`src/rtl/div_ctrl_pkg.sv`:
```
// Shared ALU definitions for the divider: operator codes, FSM encoding, helpers.
// Optional build macro DIV_CTRL_BYPASS_EN (see div_ctrl.sv).
package div_ctrl_pkg;

    localparam int unsigned DataWidth = 32;
    localparam int unsigned CntWidth  = 6;

    // ALU operator codes (5-bit operator field)
    localparam logic [4:0] AluAdd    = 5'd0;
    localparam logic [4:0] AluSub    = 5'd1;
    localparam logic [4:0] AluXor    = 5'd2;
    localparam logic [4:0] AluOr     = 5'd3;
    localparam logic [4:0] AluAnd    = 5'd4;
    localparam logic [4:0] AluSll    = 5'd5;
    localparam logic [4:0] AluSrl    = 5'd6;
    localparam logic [4:0] AluSra    = 5'd7;
    localparam logic [4:0] AluSlt    = 5'd8;
    localparam logic [4:0] AluSltu   = 5'd9;
    localparam logic [4:0] AluMul    = 5'd10;
    localparam logic [4:0] AluMulh   = 5'd11;
    localparam logic [4:0] AluDiv    = 5'd12;
    localparam logic [4:0] AluDivu   = 5'd13;
    localparam logic [4:0] AluRem    = 5'd14;
    localparam logic [4:0] AluRemu   = 5'd15;

    typedef enum logic [1:0] {
        StIdle = 2'd0,
        StCalc = 2'd1,
        StDone = 2'd2
    } div_state_e;

    function automatic logic is_div_op(input logic [4:0] op);
        return (op == AluDiv) || (op == AluDivu) || (op == AluRem) || (op == AluRemu);
    endfunction

    function automatic logic is_signed_op(input logic [4:0] op);
        return (op == AluDiv) || (op == AluRem);
    endfunction

    function automatic logic is_rem_op(input logic [4:0] op);
        return (op == AluRem) || (op == AluRemu);
    endfunction

    function automatic logic [DataWidth-1:0] abs_val(input logic [DataWidth-1:0] v);
        return v[DataWidth-1] ? (~v + 1'b1) : v;
    endfunction

endpackage

```
`src/rtl/div_ctrl_if.sv`:
```
// Request/response handshake bundle between a requester and div_ctrl.
interface div_ctrl_if #(
    parameter int unsigned WIDTH = 32
);
    logic             req_valid;
    logic             req_ready;
    logic [4:0]       operator;
    logic [WIDTH-1:0] operand1;
    logic [WIDTH-1:0] operand2;
    logic             resp_valid;
    logic             resp_ready;
    logic [WIDTH-1:0] result;

    modport master (
        output req_valid, operator, operand1, operand2, resp_ready,
        input  req_ready, resp_valid, result
    );

    modport slave (
        input  req_valid, operator, operand1, operand2, resp_ready,
        output req_ready, resp_valid, result
    );
endinterface

```
`src/rtl/div_step.sv`:
```
// One restoring-division step: shift in the next dividend bit, trial subtract, select.
module div_step #(
    parameter int unsigned WIDTH = 32
) (
    input  logic [WIDTH-1:0] rem_i,
    input  logic [WIDTH-1:0] quo_i,
    input  logic [WIDTH-1:0] divisor_i,
    output logic [WIDTH-1:0] rem_o,
    output logic [WIDTH-1:0] quo_o
);
    logic [WIDTH:0] shifted;
    logic [WIDTH:0] diff;

    // Trial subtraction on a WIDTH+1 window; a borrow means the bit is zero.
    always_comb begin
        shifted = {rem_i, quo_i[WIDTH-1]};
        diff    = shifted - {1'b0, divisor_i};
        if (diff[WIDTH]) begin
            rem_o = shifted[WIDTH-1:0];
            quo_o = {quo_i[WIDTH-2:0], 1'b0};
        end else begin
            rem_o = diff[WIDTH-1:0];
            quo_o = {quo_i[WIDTH-2:0], 1'b1};
        end
    end
endmodule

```
`src/rtl/div_ctrl.sv`:
```
// Sequential 32-bit divider controller (DIV/DIVU/REM/REMU), one quotient bit per cycle.
// Macro DIV_CTRL_BYPASS_EN: divide-by-zero and signed overflow skip the iteration.
module div_ctrl
    import div_ctrl_pkg::*;
#(
    parameter int unsigned WIDTH = 32
) (
    input  logic         clk,
    input  logic         rst,
    input  logic         flush,
    output logic         busy,
    div_ctrl_if.slave    bus
);
    div_state_e           state_q, state_d;
    logic [CntWidth-1:0]  cnt_q, cnt_d;
    logic [4:0]           op_q, op_d;
    logic [WIDTH-1:0]     rem_q, rem_d;
    logic [WIDTH-1:0]     quo_q, quo_d;
    logic [WIDTH-1:0]     dvs_q, dvs_d;
    logic [WIDTH-1:0]     op1_q, op1_d;
    logic                 negq_q, negq_d;
    logic                 negr_q, negr_d;
    logic                 div0_q, div0_d;
    logic                 ovf_q, ovf_d;

    logic [WIDTH-1:0]     step_rem, step_quo;
    logic [WIDTH-1:0]     q_fix, r_fix;
    logic                 in_signed;

    div_step #(.WIDTH(WIDTH)) u_step (
        .rem_i     (rem_q),
        .quo_i     (quo_q),
        .divisor_i (dvs_q),
        .rem_o     (step_rem),
        .quo_o     (step_quo)
    );

    // Next-state: latch operands on accept, iterate in CALC, hand off in DONE.
    always_comb begin
        state_d   = state_q;
        cnt_d     = cnt_q;
        op_d      = op_q;
        rem_d     = rem_q;
        quo_d     = quo_q;
        dvs_d     = dvs_q;
        op1_d     = op1_q;
        negq_d    = negq_q;
        negr_d    = negr_q;
        div0_d    = div0_q;
        ovf_d     = ovf_q;
        in_signed = is_signed_op(bus.operator);

        unique case (state_q)
            StIdle: begin
                // Non-divide operators complete the handshake but are ignored.
                if (bus.req_valid && is_div_op(bus.operator)) begin
                    op_d    = bus.operator;
                    op1_d   = bus.operand1;
                    rem_d   = '0;
                    quo_d   = in_signed ? abs_val(bus.operand1) : bus.operand1;
                    dvs_d   = in_signed ? abs_val(bus.operand2) : bus.operand2;
                    negq_d  = in_signed && (bus.operand1[WIDTH-1] ^ bus.operand2[WIDTH-1]);
                    negr_d  = in_signed && bus.operand1[WIDTH-1];
                    div0_d  = (bus.operand2 == '0);
                    ovf_d   = in_signed && (bus.operand1 == 32'h8000_0000)
                              && (bus.operand2 == 32'hFFFF_FFFF);
                    cnt_d   = '0;
                    state_d = StCalc;
                end
            end
            StCalc: begin
`ifdef DIV_CTRL_BYPASS_EN
                // Special cases have fixed results; leave after a single cycle.
                if (div0_q || ovf_q) begin
                    state_d = StDone;
                end else
`endif
                if (cnt_q == CntWidth'(WIDTH)) begin
                    state_d = StDone;
                end else begin
                    rem_d = step_rem;
                    quo_d = step_quo;
                    cnt_d = cnt_q + 1'b1;
                end
            end
            StDone: begin
                if (bus.resp_ready) begin
                    state_d = StIdle;
                end
            end
            default: state_d = StIdle;
        endcase

        // Flush wins over any handshake in the same cycle.
        if (flush) begin
            state_d = StIdle;
        end
    end

    // State and datapath registers.
    always_ff @(posedge clk or posedge rst) begin
        if (rst) begin
            state_q <= StIdle;
            cnt_q   <= '0;
            op_q    <= '0;
            rem_q   <= '0;
            quo_q   <= '0;
            dvs_q   <= '0;
            op1_q   <= '0;
            negq_q  <= 1'b0;
            negr_q  <= 1'b0;
            div0_q  <= 1'b0;
            ovf_q   <= 1'b0;
        end else begin
            state_q <= state_d;
            cnt_q   <= cnt_d;
            op_q    <= op_d;
            rem_q   <= rem_d;
            quo_q   <= quo_d;
            dvs_q   <= dvs_d;
            op1_q   <= op1_d;
            negq_q  <= negq_d;
            negr_q  <= negr_d;
            div0_q  <= div0_d;
            ovf_q   <= ovf_d;
        end
    end

    // Outputs: sign fix and special-case override; result is zero outside DONE.
    always_comb begin
        q_fix = negq_q ? (~quo_q + 1'b1) : quo_q;
        r_fix = negr_q ? (~rem_q + 1'b1) : rem_q;
        if (div0_q) begin
            q_fix = '1;
            r_fix = op1_q;
        end else if (ovf_q) begin
            q_fix = 32'h8000_0000;
            r_fix = '0;
        end
        bus.req_ready  = (state_q == StIdle);
        bus.resp_valid = (state_q == StDone);
        busy           = (state_q != StIdle);
        bus.result     = (state_q == StDone) ? (is_rem_op(op_q) ? r_fix : q_fix) : '0;
    end
endmodule

```
`src/flat_wrapper.sv`:
```
// flat-port wrapper written by rule: the top's interface ports become plain ports
module div_ctrl_flat import div_ctrl_pkg::*;
#(
    parameter int unsigned WIDTH = 32
)
  (clk, rst, flush, busy, bus_req_valid, bus_operator, bus_operand1, bus_operand2, bus_resp_ready, bus_req_ready, bus_resp_valid, bus_result);
  div_ctrl_if #(.WIDTH(WIDTH)) bus_i ();
  input  logic clk;
  input  logic rst;
  input  logic flush;
  output logic busy;
  input wire logic [$bits(bus_i.req_valid)-1:0] bus_req_valid;
  input wire logic [$bits(bus_i.operator)-1:0] bus_operator;
  input wire logic [$bits(bus_i.operand1)-1:0] bus_operand1;
  input wire logic [$bits(bus_i.operand2)-1:0] bus_operand2;
  input wire logic [$bits(bus_i.resp_ready)-1:0] bus_resp_ready;
  output wire logic [$bits(bus_i.req_ready)-1:0] bus_req_ready;
  output wire logic [$bits(bus_i.resp_valid)-1:0] bus_resp_valid;
  output wire logic [$bits(bus_i.result)-1:0] bus_result;
  assign bus_i.req_valid = bus_req_valid;
  assign bus_i.operator = bus_operator;
  assign bus_i.operand1 = bus_operand1;
  assign bus_i.operand2 = bus_operand2;
  assign bus_i.resp_ready = bus_resp_ready;
  assign bus_req_ready = bus_i.req_ready;
  assign bus_resp_valid = bus_i.resp_valid;
  assign bus_result = bus_i.result;
  div_ctrl #(.WIDTH(WIDTH)) u_core (.clk(clk), .rst(rst), .flush(flush), .busy(busy), .bus(bus_i));
endmodule
```
`config.mk`:
```
export PLATFORM = ihp-sg13g2
export DESIGN_NAME = div_ctrl_flat
export DESIGN_NICKNAME = d
export VERILOG_FILES = /design/src/rtl/div_ctrl_pkg.sv /design/src/rtl/div_ctrl_if.sv /design/src/rtl/div_step.sv /design/src/rtl/div_ctrl.sv /design/src/flat_wrapper.sv
export SDC_FILE = /design/constraint.sdc
export NUM_CORES = 1
export LEC_CHECK = 0
export ABC_AREA = 1
export BUFFER_PORTS_ARGS = -buffer_cell sg13g2_buf_2
export CAP_MARGIN = 40
export CORE_MARGIN = 25
export CORE_UTILIZATION = 45
export DETAILED_ROUTE_END_ITERATION = 6
export GPL_TIMING_DRIVEN = 0
export PLACE_DENSITY = 0.71
export SYNTH_ARGS = -nofsm -noshare
export SYNTH_HDL_FRONTEND = slang
export SYNTH_HIERARCHICAL = 1
export SYNTH_SLANG_ARGS = --single-unit
```
`constraint.sdc`:
```
create_clock -name clk -period 8.1 [get_ports clk]
set_input_delay 0.405 -clock clk [delete_from_list [all_inputs] [get_ports clk]]
set_output_delay 0.405 -clock clk [all_outputs]
set_load 0.1 [all_outputs]
```
After elaboration in Yosys (flattened, before gate mapping)

Index checks and enable logic that the tools add are counted.

Register bits after elaboration: 145
Memory bits (writable): 0
Input port bits: 74
Memories: 0
Latch bits: 0
ROM bits: 0

Reduce and logical (&&, ||, !) cells: 17
Muxes and demuxes: 28
Add/subtract/negate cells: 6
Div/mod/pow operators: 0
Eq/ne operators: 16
$lt $le $gt $ge: 0
Multipliers: 0
Bitwise operators: 5
Shift operators: 0

Operators with widths:

| kind                                                                   | number |
|---|---|
| 32-bit two-way mux                                                     | 17 |
| 32-bit by 1-bit adder with 32-bit output (second input constant)       | 4 |
| 32-bit NOT                                                             | 4 |
| 32-bit one-hot mux with 2 select lines                                 | 2 |
| 32-bit equality test (second input constant)                           | 2 |
| 33-bit by 32-bit subtractor with 33-bit output                         | 1 |
| 32-bit zero test                                                       | 1 |
| 5-bit by 4-bit equality test with 1-bit output (second input constant) | 6 |
| 6-bit two-way mux                                                      | 2 |
| 6-bit one-hot mux with 2 select lines                                  | 1 |
| 2-bit two-way mux                                                      | 4 |
| 6-bit by 1-bit adder with 6-bit output (second input constant)         | 1 |
| 6-bit equality test (second input constant)                            | 1 |
| 3-bit by 2-bit != test with 1-bit output (second input constant)       | 2 |
| 2-bit one-hot mux with 3 select lines                                  | 1 |
| 3-bit AND reduction                                                    | 2 |
| 1-bit logical AND                                                      | 5 |
| 1-bit logical OR                                                       | 5 |
| 2-bit nonzero test                                                     | 2 |
| 3-bit != test (second input constant)                                  | 1 |
| 2-bit by 1-bit equality test with 1-bit output (second input constant) | 1 |
| 2-bit equality test (second input constant)                            | 1 |
| 2-bit zero test                                                        | 1 |
| 2-bit by 1-bit != test with 1-bit output (second input constant)       | 1 |
| 4 further kinds                                                        | 4 |

Logic depth before layout (Yosys ltp)

Gate-level depths: netlist of the first run.

Word-level depth: 8
Gate-level depth with buffers: 40

Cells and area by module

The synthesis of the first run kept the hierarchy.

Modules (own cells, without submodules):

| module   | area each (µm²) | instances | seq. area each (µm²) | cells each |
|---|---|---|---|---|
| div_ctrl | 16944.5         | 1         | 7054.4               | 1291 |
| div_step | 3534.0          | 1         | 0.0                  | 383 |

Least setup slack after synthesis of the first run

OpenSTA, ideal clock, no wires.

Path kind: register to output
From: register u_core.rem_q[0]
To: output port bus_result[24]
Path buffers: 0
Path slack: 5059 ps
Data arrival time: 2636 ps
Stages on the path, launching flop included: 16
Cell sequence: dfrbpq_1 > nor2_2 > nand4_1 > nor3_2 > nand2_1 > nor2_1 > nand2_1 > nor3_2 > nand3_1 > nor2_2 > nand2b_1 > nor2_1 > nand3b_1 > nand3_1 > and2_1 > nor3_1

Cells in the longest elaborated chain, start to end: 7

Ends and longest elaborated chain:

| what                                     | line               | source |
|---|---|---|
| from (decl)                              | div_ctrl.sv:17     | `logic [WIDTH-1:0] rem_q, rem_d;` |
| from (signal assigned)                   | div_ctrl.sv:118    | `rem_q <= rem_d;` |
| 32-bit NOT                               | div_ctrl.sv:132    | `r_fix = negr_q ? (~rem_q + 1'b1) : rem_q;` |
| 32-bit by 1-bit adder with 32-bit output | div_ctrl.sv:132    |  |
| 32-bit two-way mux                       | div_ctrl.sv:132    |  |
| 32-bit two-way mux                       | div_ctrl.sv:136    | `end else if (ovf_q) begin` |
| 32-bit two-way mux                       | div_ctrl.sv:133    | `if (div0_q) begin` |
| 32-bit two-way mux (2 in a row)          | div_ctrl.sv:143    | `bus.result = (state_q == StDone) ? (is_rem_op(op_q) ? r_fix : q_fix) : '0;` |
| to (decl)                                | flat_wrapper.sv:19 | `output wire logic [$bits(bus_i.result)-1:0] bus_result;` |

Every way passes these cells.

Worst setup path after layout of the first run

From: register u_core.rem_q[0]
To: register u_core.rem_q[25]

Cells in the longest elaborated chain, start to end: 4

Ends and longest elaborated chain:

| what                                           | line           | source |
|---|---|---|
| 33-bit by 32-bit subtractor with 33-bit output | div_step.sv:17 | `diff = shifted - {1'b0, divisor_i};` |
| 32-bit two-way mux                             | div_step.sv:18 | `if (diff[WIDTH]) begin` |
| via u_core.step_rem[25]                        | div_ctrl.sv:26 | `logic [WIDTH-1:0] step_rem, step_quo;` |
| 32-bit two-way mux                             | div_ctrl.sv:78 | `if (cnt_q == CntWidth'(WIDTH)) begin` |
| 32-bit one-hot mux with 2 select lines         | div_ctrl.sv:53 | `unique case (state_q)` |

The timed path passes the listed nets, and every way through them passes these cells. The select of a mux whose other input is x is not followed.
A chain may end at the register's enable or synchronous reset.

==> summary.md, run 1 <==
| Metric | Value |
|---|---|
| Status | `complete, but fails checks` |
| Failing checks | `fanout limit` |
| Grt ovf | `0` |
| TritonRoute pass-1 iters | `5` |
| Largest net degree at the start of global routing | `17` |
| CTS clock-pin slew for the worst setup and hold paths | `roughly 0.030 ns` |
| First-pass GRT wire length | `88300 um` |
| Final period util | `~53%` |
| Top-area cell type share of the netlist area | `34.4%` |
| Setup ws final | `roughly 3.8 ns` |
| Final HPWL DP | `~48000 um` |
| Fill cell count | `around 2700` |
| Core area | `between 0.04 and 0.05 mm^2` |
| Clk network pwr share | `around a quarter` |
| Setup TNS Final | `0 ns` |
| Post-CTS Resized | `0` |
| # diodes | `0` |
| Routed wl Metal4 | `4800 um` |
| # Taps | `0` |
| Switching part of the total | `between 30% and 40%` |
| Slowest CP cell | `buf_1` |
| Design area | `0.0238 mm^2` |
| Fin. max-slew vios | `0` |
| Metal3 routed WL | `~27000 um` |
| Hold WC Path Type | `in -> reg` |
| Most instantiated cells after synthesis | `nand2_1, inv_1, o21ai_1, a21oi_1, dfrbpq_1` |
| Most frequent CP cell | `nand3_1` |
| RSZ-0062 raised after global routing | `no` |
| Startpoint Class | `flop` |
| Initial antenna violation count | `0` |
| Crit-path max FO | `8` |
| Post-DR wirelength/cell | `just over 30 um` |
| Psw | `1.12 mW` |
| Synth area leaders | `dfrbpq_1, nand2_1, o21ai_1` |
| Crit Path Class | `reg -> reg` |
| TritonCTS buffer count | `49` |
| Vias post-DR | `approximately 13000` |
| Placed standard-cell area | `roughly 0.022 mm^2` |
| Ys Warns | `5` |
| Worst-skew pair later-pin latency | `approximately 0.38 ns` |
| Share of layout cells above drive strength 1 | `a little over a tenth` |
| Syn Nets | `1748` |
| Req. time, crit path | `about 8.3 ns` |
| Clock Skews | `a little under 0.006 ns` |
| CTS H-tree depth | `5` |
| CTS root buffer | `buf_8` |
| Average size of a mapped cell | `about 12 um^2` |
| CP Capture Type | `flop` |
| Final Setup Violations | `0` |
| Yosys top cell by area | `dfrbpq_1` |
| Pwr dens | `about 140 mW/mm^2` |
| Routability congestion estimate | `between 0.5 and 0.6` |
| Sink Count | `~140` |
| Metal2 Wirelength | `~27000 um` |
| Die ar. | `0.0693 mm^2` |
| Comb power frac | `around a third` |
| Arrival @ worst endpoint | `approximately 4.6 ns` |
| Achievable clock frequency | `around 230 MHz` |
| Initial Utilization | `between 40 and 50%` |
| Worst path max stage delay | `0.46 ns` |
| CTS Hold Bufs | `0` |
| Post-synth cell types | `32` |
| 1st-iter DRT viols | `roughly 1100` |
| Final Hold Viols | `0` |
| IR drop worst, VDD | `4930 uV` |
| Clock Tree Buf Depth | `3` |
| Most frequent cell after synthesis | `nand2_1` |
| Synth Flop Type | `dfrbpq_1` |
| Sequential power share | `39.9%` |
| Static leakage | `~1400 nW` |
| DRC | `0` |
| Mapped cell area | `around 0.02 mm^2` |
| Vias in the first global route | `12300` |
| Die width | `between 200 and 300 um` |
| CTS tree | `done` |
| Post-layout minimum cycle time | `roughly 4.3 ns` |
| Drt total wl | `59100 um` |
| Seq/Total Area, Yosys | `roughly a third` |
| Post-DRT Antenna Nets | `0` |
| Die H | `about 260 um` |
| Max Cap Viol | `0` |
| Max_slew headroom | `64.2%` |
| Max-fanout violation count | `1` |
| Cells after Synth | `roughly 1700` |
| IO Count | `roughly 110` |
| Tot GR Track Use | `11.2%` |
| Pint | `between 2 and 2.5 mW` |
| Via/cell ratio | `6.53` |
| Layout area overhead | `16.1%` |
| Rows | `56` |
| Port Buffers | `108` |
| Register bit count reported by yosys | `approximately 140` |
| Setup WS pre-CTS | `between 3 and 4 ns` |
| Setup bufs post-CTS | `0` |
| Slew @ Worst Pin | `roughly 0.9 ns` |
| Final nets | `2008` |
==> power groups by stage <==
stage          combinational, mW  sequential, mW  clock, mW
6_report                    1.20            1.38      0.870
5_1_grt                     1.32            1.39      0.902
4_1_cts                     1.18            1.37      0.865
3_5_place_dp                1.17            1.38          0
3_3_place_gp                1.09            1.38          0
2_1_floorplan              0.880            1.32          0
==> state kept, by name, summed over array words and instances, names as in the netlist <==
register,cells
u_core/rem_q,32
u_core/cnt_q,6
u_core/op1_q,32
u_core/ovf_q,1
u_core/dvs_q,32
u_core/quo_q,32
u_core/div0_q,1
u_core/negr_q,1
u_core/state_q,2
u_core/op_q,4
u_core/negq_q,1
==> critical path: cells and delay by family, from the launching register on <==
kind,cells,cell delay [ns]
flip-flops,1,0.30
AO/OA/AOI/OAI,4,0.30
buffers and inverters,5,1.01
AND/OR/NAND/NOR,33,2.59
==> cells in the final DEF (no fill, tap or decap), types with 2 or more instances in the layout <==
cell type	synthesis	layout
a21o_1	24	24
a21oi_1	159	159
a221oi_1	18	18
a22oi_1	16	16
and2_1	7	7
and3_1	2	2
buf_1	95	196
buf_16	7	23
buf_2	5	113
buf_8	0	33
dfrbpq_1	144	144
inv_1	214	230
inv_2	2	2
mux2_1	8	8
nand2_1	264	264
nand2_2	15	15
nand2b_1	36	36
nand2b_2	3	3
nand3_1	140	140
nand3b_1	30	30
nand4_1	19	19
nor2_1	139	139
nor2_2	9	9
nor2b_1	11	11
nor3_1	20	20
nor3_2	13	13
nor4_1	6	6
o21ai_1	198	198
xnor2_1	54	54
xor2_1	13	13
==> area by class of cell <==
class                   count  area [um^2]  area share (%)
multi-input cells        1206        11200            47.0
flip-flops and latches    144         7050            29.7
clock inverters            16         87.1           0.366
repair buffers            209         1710            7.20
clock buffers              49         1500            6.32
inverters                 217         1190            5.00
plain buffers             107         1050            4.42
==> path summary, 6_finish.rpt <==
path	start	end	slack, ns	depth (start not counted)
max in group asynchronous	rst	u_core/op1_q[20]	6.84	6
min	flush	u_core/state_q[1]	0.15	2
min in group asynchronous	rst	u_core/rem_q[4]	0.58	4
max reg2reg	u_core/rem_q[0]	u_core/rem_q[25]	3.78	42
min reg2reg	u_core/op_q[3]	u_core/op_q[3]	0.29	2
max	u_core/rem_q[0]	u_core/rem_q[25]	3.78	42
==> layer usage <==
layer   GRT usage (%)  vias up  part of all wire (%)
Metal5              0        -                  0.29
Metal3           18.6      672                    46
Metal4           1.02       17                   8.1
Metal2           26.0     5875                    45
Metal1              -     6164                     -
==> kinds of logic after synthesis <==
logic type	synth area share [%]
and+or+nand+nor	29.6
AOI/OAI and AO/OA	19.5
buffers and inverters	11.0
DFF	34.4
xor gates and xnor gates	4.75
muxes	0.709
==> stage by stage <==
stage          util (%)  hold WS, ns  total power, mW  std cells
2_1_floorplan         -        0.258             2.20       1674
3_3_place_gp       47.7        0.279             2.48       1782
3_5_place_dp       49.3        0.281             2.54       1883
4_1_cts            52.8        0.130             3.41       1948
5_1_grt            52.8        0.125             3.61       1948
6_report           52.8        0.154             3.44       1948
No activity file was read; power rests on OpenSTA's default activity.
==> inputs of run 2 (changes only) <==
--- a/config.mk
+++ b/config.mk
@@ -5,14 +5,14 @@
 export SDC_FILE = /design/constraint.sdc
 export NUM_CORES = 1
 export LEC_CHECK = 0
-export ABC_AREA = 1
+export ABC_AREA = 0
 export BUFFER_PORTS_ARGS = -buffer_cell sg13g2_buf_2
 export CAP_MARGIN = 40
 export CORE_MARGIN = 25
 export CORE_UTILIZATION = 45
 export DETAILED_ROUTE_END_ITERATION = 6
 export GPL_TIMING_DRIVEN = 0
-export PLACE_DENSITY = 0.71
+export PLACE_DENSITY = 0.73
 export SYNTH_ARGS = -nofsm -noshare
 export SYNTH_HDL_FRONTEND = slang
 export SYNTH_HIERARCHICAL = 1
==> constraint.sdc (replaced) <==
create_clock -name clk -period 3.8 [get_ports clk]
set_input_delay 0.19 -clock clk [delete_from_list [all_inputs] [get_ports clk]]
set_output_delay 0.19 -clock clk [all_outputs]
set_load 0.1 [all_outputs]
==> run 2 against run 1 <==
Net effect:
- clock power increased by 110%
- clock-buffer cell count unchanged
- largest cell class unchanged
- power increased to 2.7 times the previous value
- sequential share of layout area decreased by 6.4 points
- wire length increased by 46%
- worst setup slack got worse by 3.5 ns
- fmax increased by 21%
- clock skew increased by 0.0035 ns
- highest routed layer unchanged
- die area increased by 23%
- critical endpoint is now u_core/rem_q[19]
- sequential power increased by 110%
- the flow still finishes with violations (fanout limit)
- flip-flop and latch count unchanged
==> summary.md, run 2 <==
| Metric | Value |
|---|---|
| Routability congestion estimate | `0.557 (+7.0%)` |
| Switching part of the total | `40.5% (+8.0 points)` |
| Final HPWL DP | `70800 um (+48%)` |
| Arrival @ worst endpoint | `3.81 ns (-0.75 ns)` |
| # Taps | `0 (unchanged)` |
| CTS tree | `done` |
| Core area | `0.0575 mm^2 (+28%)` |
| 1st-iter DRT viols | `2128 (+88%)` |
| Top-area cell type share of the netlist area | `26.7% (-7.7 points)` |
| Synth Flop Type | `dfrbpq_1` |
| Most frequent cell after synthesis | `nand2_1` |
| Max-fanout violation count | `1 (unchanged)` |
| Share of layout cells above drive strength 1 | `8.93% (-2.0 points)` |
| Hold_ws | `0.0388 ns (-0.115 ns)` |
| Die ar. | `0.0853 mm^2 (+23%)` |
| Pint | `5.62 mW (+140%)` |
| Pwr dens | `312 mW/mm^2 (+120%)` |
| Seq/Total Area, Yosys | `26.7% (-7.7 points)` |
| Die H | `292 um (+11%)` |
| IO Count | `109 (unchanged)` |
| Initial Utilization | `45.9% (+0.38 points)` |
| Max Cap Viol | `0 (unchanged)` |
| Max_slew headroom | `80.3% (+16 points)` |
| IR drop worst, VDD | `7050 uV (+43%)` |
| Vias in the first global route | `16900 (+37%)` |
| Ys Warns | `5 (unchanged)` |
| Clock Tree Buf Depth | `3 (unchanged)` |
| TritonCTS buffer count | `49 (unchanged)` |
| Comb power frac | `49.8% (+15 points)` |
| Static leakage | `1860 nW (+28%)` |
| Psw | `3.82 mW (+240%)` |
| Initial antenna violation count | `0 (unchanged)` |
| Mapped cell area | `0.0264 mm^2 (+29%)` |
| Largest net degree at the start of global routing | `17 (unchanged)` |
| Hold WC Path Type | `in -> reg` |
| Fin cells | `2440 (+25%)` |
| Synth area leaders | `dfrbpq_1, o21ai_1, nand2_1` |
| Commonest non-fill, non-tap cell in the layout | `buf_1` |
| Design area | `0.0303 mm^2 (+27%)` |
| Register bit count reported by yosys | `144 (unchanged)` |
| Clock Skews | `0.00932 ns (+0.00347 ns)` |
| Slew @ Worst Pin | `0.494 ns (-0.405 ns)` |
| Post-synth cell types | `40 (+25%)` |
| Clk network pwr share | `19.5% (-5.8 points)` |
| Final Hold Viols | `0 (unchanged)` |
| Crit Path Class | `reg -> reg` |
| RSZ-0062 raised after global routing | `no` |
| CTS clock-pin slew for the worst setup and hold paths | `0.03 ns (about the same)` |
| Tot GR Track Use | `13.0% (+1.8 points)` |
| DRC | `0 (unchanged)` |
| # diodes | `0 (unchanged)` |
| Worst-skew pair later-pin latency | `0.38 ns (about the same)` |
| Sink Count | `144 (unchanged)` |
| Startpoint Class | `flop` |
| Fin. max-slew vios | `0 (unchanged)` |
| Crit-path max FO | `8 (unchanged)` |
| Placed cell count | `2365 (+26%)` |
| TritonRoute pass-1 iters | `5 (unchanged)` |
| Req. time, crit path | `4.06 ns (-4.28 ns)` |
| Syn Nets | `2169 (+24%)` |
| Post-DRT Antenna Nets | `0 (unchanged)` |
| Post-layout util | `52.7% (-0.18 points)` |
| Final nets | `2500 (+25%)` |
| Grt ovf | `0 (unchanged)` |
| CTS root buffer | `buf_8` |
| Status | `complete, but fails checks` |
| Most frequent cells in the layout | `buf_1, nand2_1, o21ai_1` |
| Final Setup Violations | `0 (unchanged)` |
| Post-DR wirelength/cell | `35.4 um (+17%)` |
| First-pass GRT wire length | `127000 um (+44%)` |
| Yosys top cell by area | `dfrbpq_1` |
| CTS H-tree depth | `5 (unchanged)` |
| Failing checks | `fanout limit` |
| Die width | `292 um (+11%)` |
| Placed standard-cell area | `0.0285 mm^2 (+29%)` |
| Layout area overhead | `14.8%` |
| Fill cell count | `3390 (+27%)` |
| Average size of a mapped cell | `12.6 um^2 (+2.9%)` |
| Drt total wl | `86400 um (+46%)` |
| Rows | `63 (+13%)` |
| Achievable clock frequency | `281 MHz (+21%)` |
| Pwr Total | `9.45 mW (+170%)` |
| Via/cell ratio | `7.43 (+14%)` |
| Most instantiated cells after synthesis | `nand2_1, o21ai_1, buf_1, a21oi_1, dfrbpq_1` |
| Vias post-DR | `18100 (+42%)` |
| Sequential power share | `30.7% (-9.2 points)` |
| Cells after Synth | `2095 (+25%)` |
| CP Capture Type | `flop` |
| Post-layout minimum cycle time | `3.56 ns (-0.762 ns)` |
| Port Buffers | `102 (-5.6%)` |
| Final period util | `93.6% (+40 points)` |
[run 2: cell types whose count changed after synthesis, moves of 32 or more]
cell	change
buf_1	+100
nor2b_1	+32
nand4_1	+63
mux2_1	+64
nor3_1	+84
inv_1	-140
nand3_1	-58
nor4_1	+74
a221oi_1	+34
[run 2: worst paths after layout]
kind	start	to	slack [ns]	cells past startpoint
max in group asynchronous	rst	u_core/dvs_q[10]	2.50	7
hold reg to reg	u_core/dvs_q[29]	u_core/dvs_q[29]	0.29	2
min in group asynchronous	rst	u_core/op1_q[7]	0.35	3
hold / removal	bus_operand1[25]	u_core/op1_q[25]	0.04	3
setup / recovery	u_core/rem_q[1]	u_core/rem_q[19]	0.24	20
setup reg to reg	u_core/rem_q[1]	u_core/rem_q[19]	0.24	20
[run 2: power by group through the flow]
stage	Sequential, mW	Combinational, mW	Clock (mW)
floorplan	2.78	3.15	0
global placement	2.93	4.15	0
detailed placement	2.91	4.49	0
CTS	2.89	4.52	1.84
global route	2.94	5.01	1.92
finish	2.90	4.70	1.84
[run 2: cell families after synthesis]
kind of cell / after synthesis / synth area share (%)
XOR/XNOR: 121 / 6.66
AND/OR/NAND/NOR: 965 / 33.7
multiplexers: 73 / 5.10
buffers and inverters: 314 / 9.62
flip-flops: 144 / 26.7
AO/OA/AOI/OAI: 478 / 18.2
[run 2: through the flow]
step,setup slack [ns],setup TNS (ns)
final,0.241,0
after global routing,0.0497,0
after CTS,0.129,0
after detailed placement,0.159,0
after global placement,-0.0883,-3.94
after floorplan,0.946,0
[run 2: cell type report]
| cell class | count | area [um^2] | share of cell area (%) |
|---|---|---|---|
| inverters | 78 | 432 | 1.43 |
| plain buffers | 236 | 2110 | 6.96 |
| multi-input cells | 1637 | 16800 | 55.4 |
| clock inverters | 16 | 87.1 | 0.288 |
| repair buffers | 280 | 2310 | 7.63 |
| flip-flops and latches | 144 | 7050 | 23.3 |
| clock buffers | 49 | 1500 | 4.97 |
[run 2: worst max-delay path, cell delays in order (launching register included)]
cell,delay [ns]
dfrbpq_1,0.24
buf_8,0.11
buf_1,0.15
nor2b_1,0.12
or2_2,0.14
a22oi_1,0.19
a221oi_1,0.20
or4_1,0.26
buf_4,0.10
a21o_2,0.15
a221oi_1,0.20
or3_2,0.17
a21oi_2,0.08
nor2_2,0.21
buf_8,0.14
buf_2,0.19
buf_2,0.16
buf_1,0.25
a21oi_1,0.15
nand4_1,0.11
a21o_1,0.12
[run 2: repair_timing]
action / in CTS / in global routing
endpoints found under the setup margin: 0 / 7
setup buffers: 0 / 0
hold buffers: 6 / 4
gates resized for setup: 0 / 1
endpoints found under the hold margin: 6 / 4
[run 2: metal layers]
| layer | vias up | global-route usage (%) | wire length [um] |
|---|---|---|---|
| Metal5 | - | 0.440 | 1980 |
| Metal4 | 167 | 1.78 | 10000 |
| Metal3 | 1529 | 22.2 | 39800 |
| Metal2 | 8223 | 28.3 | 34600 |
| Metal1 | 8204 | - | - |
==> inputs of run 3 (changes only) <==
--- a/config.mk
+++ b/config.mk
@@ -5,14 +5,14 @@
 export SDC_FILE = /design/constraint.sdc
 export NUM_CORES = 1
 export LEC_CHECK = 0
-export ABC_AREA = 0
+export ABC_AREA = 1
 export BUFFER_PORTS_ARGS = -buffer_cell sg13g2_buf_2
 export CAP_MARGIN = 40
 export CORE_MARGIN = 25
 export CORE_UTILIZATION = 45
 export DETAILED_ROUTE_END_ITERATION = 6
 export GPL_TIMING_DRIVEN = 0
-export PLACE_DENSITY = 0.73
+export PLACE_DENSITY = 0.74
 export SYNTH_ARGS = -nofsm -noshare
 export SYNTH_HDL_FRONTEND = slang
 export SYNTH_HIERARCHICAL = 1
==> run 3 against run 2 <==
Net effect:
- the flow still finishes with violations (fanout limit)
- clock-buffer cell count did not move
- sequential share of layout area rose by 5.9 points
- first-iteration DRC count fell by 44%
- power fell by 21%
- worst hold slack got worse by 0.0062 ns
- global-route usage fell by 1.9 points
- cell count fell by 19%
- flip-flop and latch count did not move
- utilization rose by 1.1 points
- worst setup slack got worse by 0.048 ns
- combinational power fell by 43%
- non-clock buffer count fell by 174
- critical endpoint is now u_core/rem_q[22]
==> summary.md, run 3 (synthesized netlist as in run 1, its figures left out) <==
| Metric | Value |
|---|---|
| Status | `complete, but fails checks` |
| Failing checks | `fanout limit` |
| Largest net degree at the start of global routing | `17 (unchanged)` |
| Initial Utilization | `45.5% (-0.38 points)` |
| Pwr dens | `307 mW/mm^2 (-1.5%)` |
| Switching part of the total | `32.3% (-8.1 points)` |
| CTS clock-pin slew for the worst setup and hold paths | `0.03 ns (about the same)` |
| Achievable clock frequency | `277 MHz (-1.3%)` |
| Psw | `2.40 mW (-37%)` |
| Grt ovf | `0 (unchanged)` |
| Static leakage | `1430 nW (-23%)` |
| Setup WS pre-CTS | `-0.447 ns (-0.606 ns)` |
| Final Hold Viols | `0 (unchanged)` |
| Vias post-DR | `12900 (-29%)` |
| CTS H-tree depth | `5 (unchanged)` |
| TritonCTS buffer count | `49 (unchanged)` |
| Via/cell ratio | `6.55 (-12%)` |
| Share of layout cells above drive strength 1 | `11.6% (+2.6 points)` |
| Die ar. | `0.0693 mm^2 (-19%)` |
| Slowest CP cell | `dfrbpq_2` |
| Crit Path Class | `reg -> reg` |
| Arrival @ worst endpoint | `3.84 ns (+0.03 ns)` |
| Comb power frac | `36.1% (-14 points)` |
| Max-fanout violation count | `1 (unchanged)` |
| Final HPWL DP | `47400 um (-33%)` |
| Post-layout minimum cycle time | `3.61 ns (+0.0477 ns)` |
| Reg2Reg Depth | `40 (+100%)` |
| Worst path max stage delay | `0.20 ns (-0.06 ns)` |
| IO Count | `109 (unchanged)` |
| Most frequent cells in the layout | `nand2_1, inv_1, buf_1` |
| Fin. max-slew vios | `0 (unchanged)` |
| Setup TNS Final | `0 ns (unchanged)` |
| RR Startpoint | `u_core/quo_q[31]` |
| CTS root buffer | `buf_8` |
| Post-DR wirelength/cell | `29.8 um (-16%)` |
| Max_slew headroom | `71.4% (-8.9 points)` |
| Max Cap Viol | `0 (unchanged)` |
| Pwr Total | `7.43 mW (-21%)` |
| Clock Tree Buf Depth | `3 (unchanged)` |
| Tot GR Track Use | `11.1% (-1.9 points)` |
| Initial antenna violation count | `0 (unchanged)` |
| Startpoint Class | `flop` |
| Die width | `263 um (-9.9%)` |
| Worst-skew pair later-pin latency | `0.37 ns (about the same)` |
| First-pass GRT wire length | `87700 um (-31%)` |
| Routability congestion estimate | `0.522 (-6.3%)` |
| Layout area overhead | `18.1%` |
| # diodes | `0 (unchanged)` |
| Commonest non-fill, non-tap cell in the layout | `nand2_1` |
| Post-DRT Antenna Nets | `0 (unchanged)` |
| Final nets | `2034 (-19%)` |
| Final Setup Violations | `0 (unchanged)` |
| CTS tree | `done` |
| Slew @ Worst Pin | `0.717 ns (+0.224 ns)` |
| Vias in the first global route | `12300 (-27%)` |
| Most frequent CP cell | `nand2_2` |
| Reg2Reg Setup Slack | `0.19 ns (-0.05 ns)` |
| Sequential power share | `39.3% (+8.6 points)` |
| CP Capture Type | `flop` |
| Die H | `263 um (-9.9%)` |
| Pint | `5.03 mW (-11%)` |
| Setup ws final | `0.194 ns (-0.0477 ns)` |
| DRC | `0 (unchanged)` |
| # Taps | `0 (unchanged)` |
| Sink Count | `144 (unchanged)` |
| Critical Path Source | `u_core/quo_q[31]` |
| Req. time, crit path | `4.03 ns (-0.03 ns)` |
| Core area | `0.0450 mm^2 (-22%)` |
| 1st-iter DRT viols | `1189 (-44%)` |
| IR drop worst, VDD | `23500 uV (+230%)` |
| Final period util | `94.9% (+1.3 points)` |
| Rows | `56 (-11%)` |
| Drt total wl | `58900 um (-32%)` |
| R2R Path End | `u_core/rem_q[22]` |
| Clk network pwr share | `24.6% (+5.1 points)` |
| Crit-path max FO | `8 (unchanged)` |
| Hold_ws | `0.0327 ns (-0.00616 ns)` |
| Worst Setup EP | `u_core/rem_q[22]` |
| Hold WC Path Type | `in -> reg` |
| Port Buffers | `108 (+5.9%)` |
| Clock Skews | `0.0103 ns (+0.00102 ns)` |
| TritonRoute pass-1 iters | `5 (unchanged)` |
-- run 3: changes by cell type in the layout (fill, tap and decap cells not counted), moves of 25 or more --
| cell | change |
|---|---|
| nor3_1 | -84 |
| xnor2_1 | -29 |
| buf_1 | -160 |
| nor2b_1 | -32 |
| xor2_1 | -25 |
| mux2_1 | -64 |
| a221oi_1 | -34 |
| nand3_1 | +58 |
| nor4_1 | -74 |
| nand4_1 | -63 |
| inv_1 | +140 |
-- run 3: cell type report --
type / count / area (um^2)
multi-input combinational: 1206 / 11200
inverter: 217 / 1190
clock inverter: 16 / 87.1
sequential: 144 / 7060
fill: 2617 / 20800
buffer: 107 / 1050
timing repair buffer: 235 / 2100
clock buffer: 49 / 1500
-- run 3: repair_timing --
item,in CTS,in global routing
hold buffers,10,3
setup buffers,0,14
pin swaps,0,3
endpoints found under the hold margin,11,3
setup endpoints to repair,32,32
gates resized for setup,6,17
-- run 3: critical path: cells and delay by family, from the launching register on --
family          cells  cell delay, ns
flops               1            0.20
buf+inv             5            0.41
compound gates      4            0.39
simple gates       31            2.44
-- run 3: metal layers --
| metal | wire [um] | share of wire, % | vias up | GRT usage, % |
|---|---|---|---|---|
| Metal5 | 237 | 0.40 | - | 0 |
| Metal4 | 5860 | 10 | 27 | 1.54 |
| Metal3 | 26300 | 45 | 751 | 17.9 |
| Metal2 | 26500 | 45 | 5944 | 25.8 |
| Metal1 | - | - | 6211 | - |
-- run 3: through the flow --
step | std cells | utilization [%] | instance area (um^2)
final | 1974 | 53.7 | 24200
after global routing | 1974 | 53.7 | 24200
after CTS | 1957 | 53.2 | 24000
after detailed placement | 1882 | 49.3 | 22200
after global placement | 1782 | 47.7 | 21500
after floorplan | 1674 | - | 20500
-- run 3: worst min-delay path by stage --
stage | from | to | slack [ns] | cells past startpoint
4_1_cts | bus_resp_ready | u_core/state_q[1] | 0.005 | 4
2_1_floorplan | flush | u_core/state_q[0] | 0.25 | 1
6_report | bus_operand1[19] | u_core/op1_q[19] | 0.03 | 3
5_1_grt | bus_operand1[15] | u_core/op1_q[15] | 0.00002 | 2
3_5_place_dp | u_core/op_q[1] | u_core/op_q[1] | 0.28 | 2
3_3_place_gp | u_core/op_q[3] | u_core/op_q[3] | 0.28 | 2
-- run 3: power groups by stage --
stage	combinational, mW	clock, mW	sequential (mW)
6_report	2.68	1.83	2.92
5_1_grt	2.91	1.91	2.96
4_1_cts	2.50	1.83	2.92
3_5_place_dp	2.49	0	2.93
3_3_place_gp	2.32	0	2.95
2_1_floorplan	1.88	0	2.82
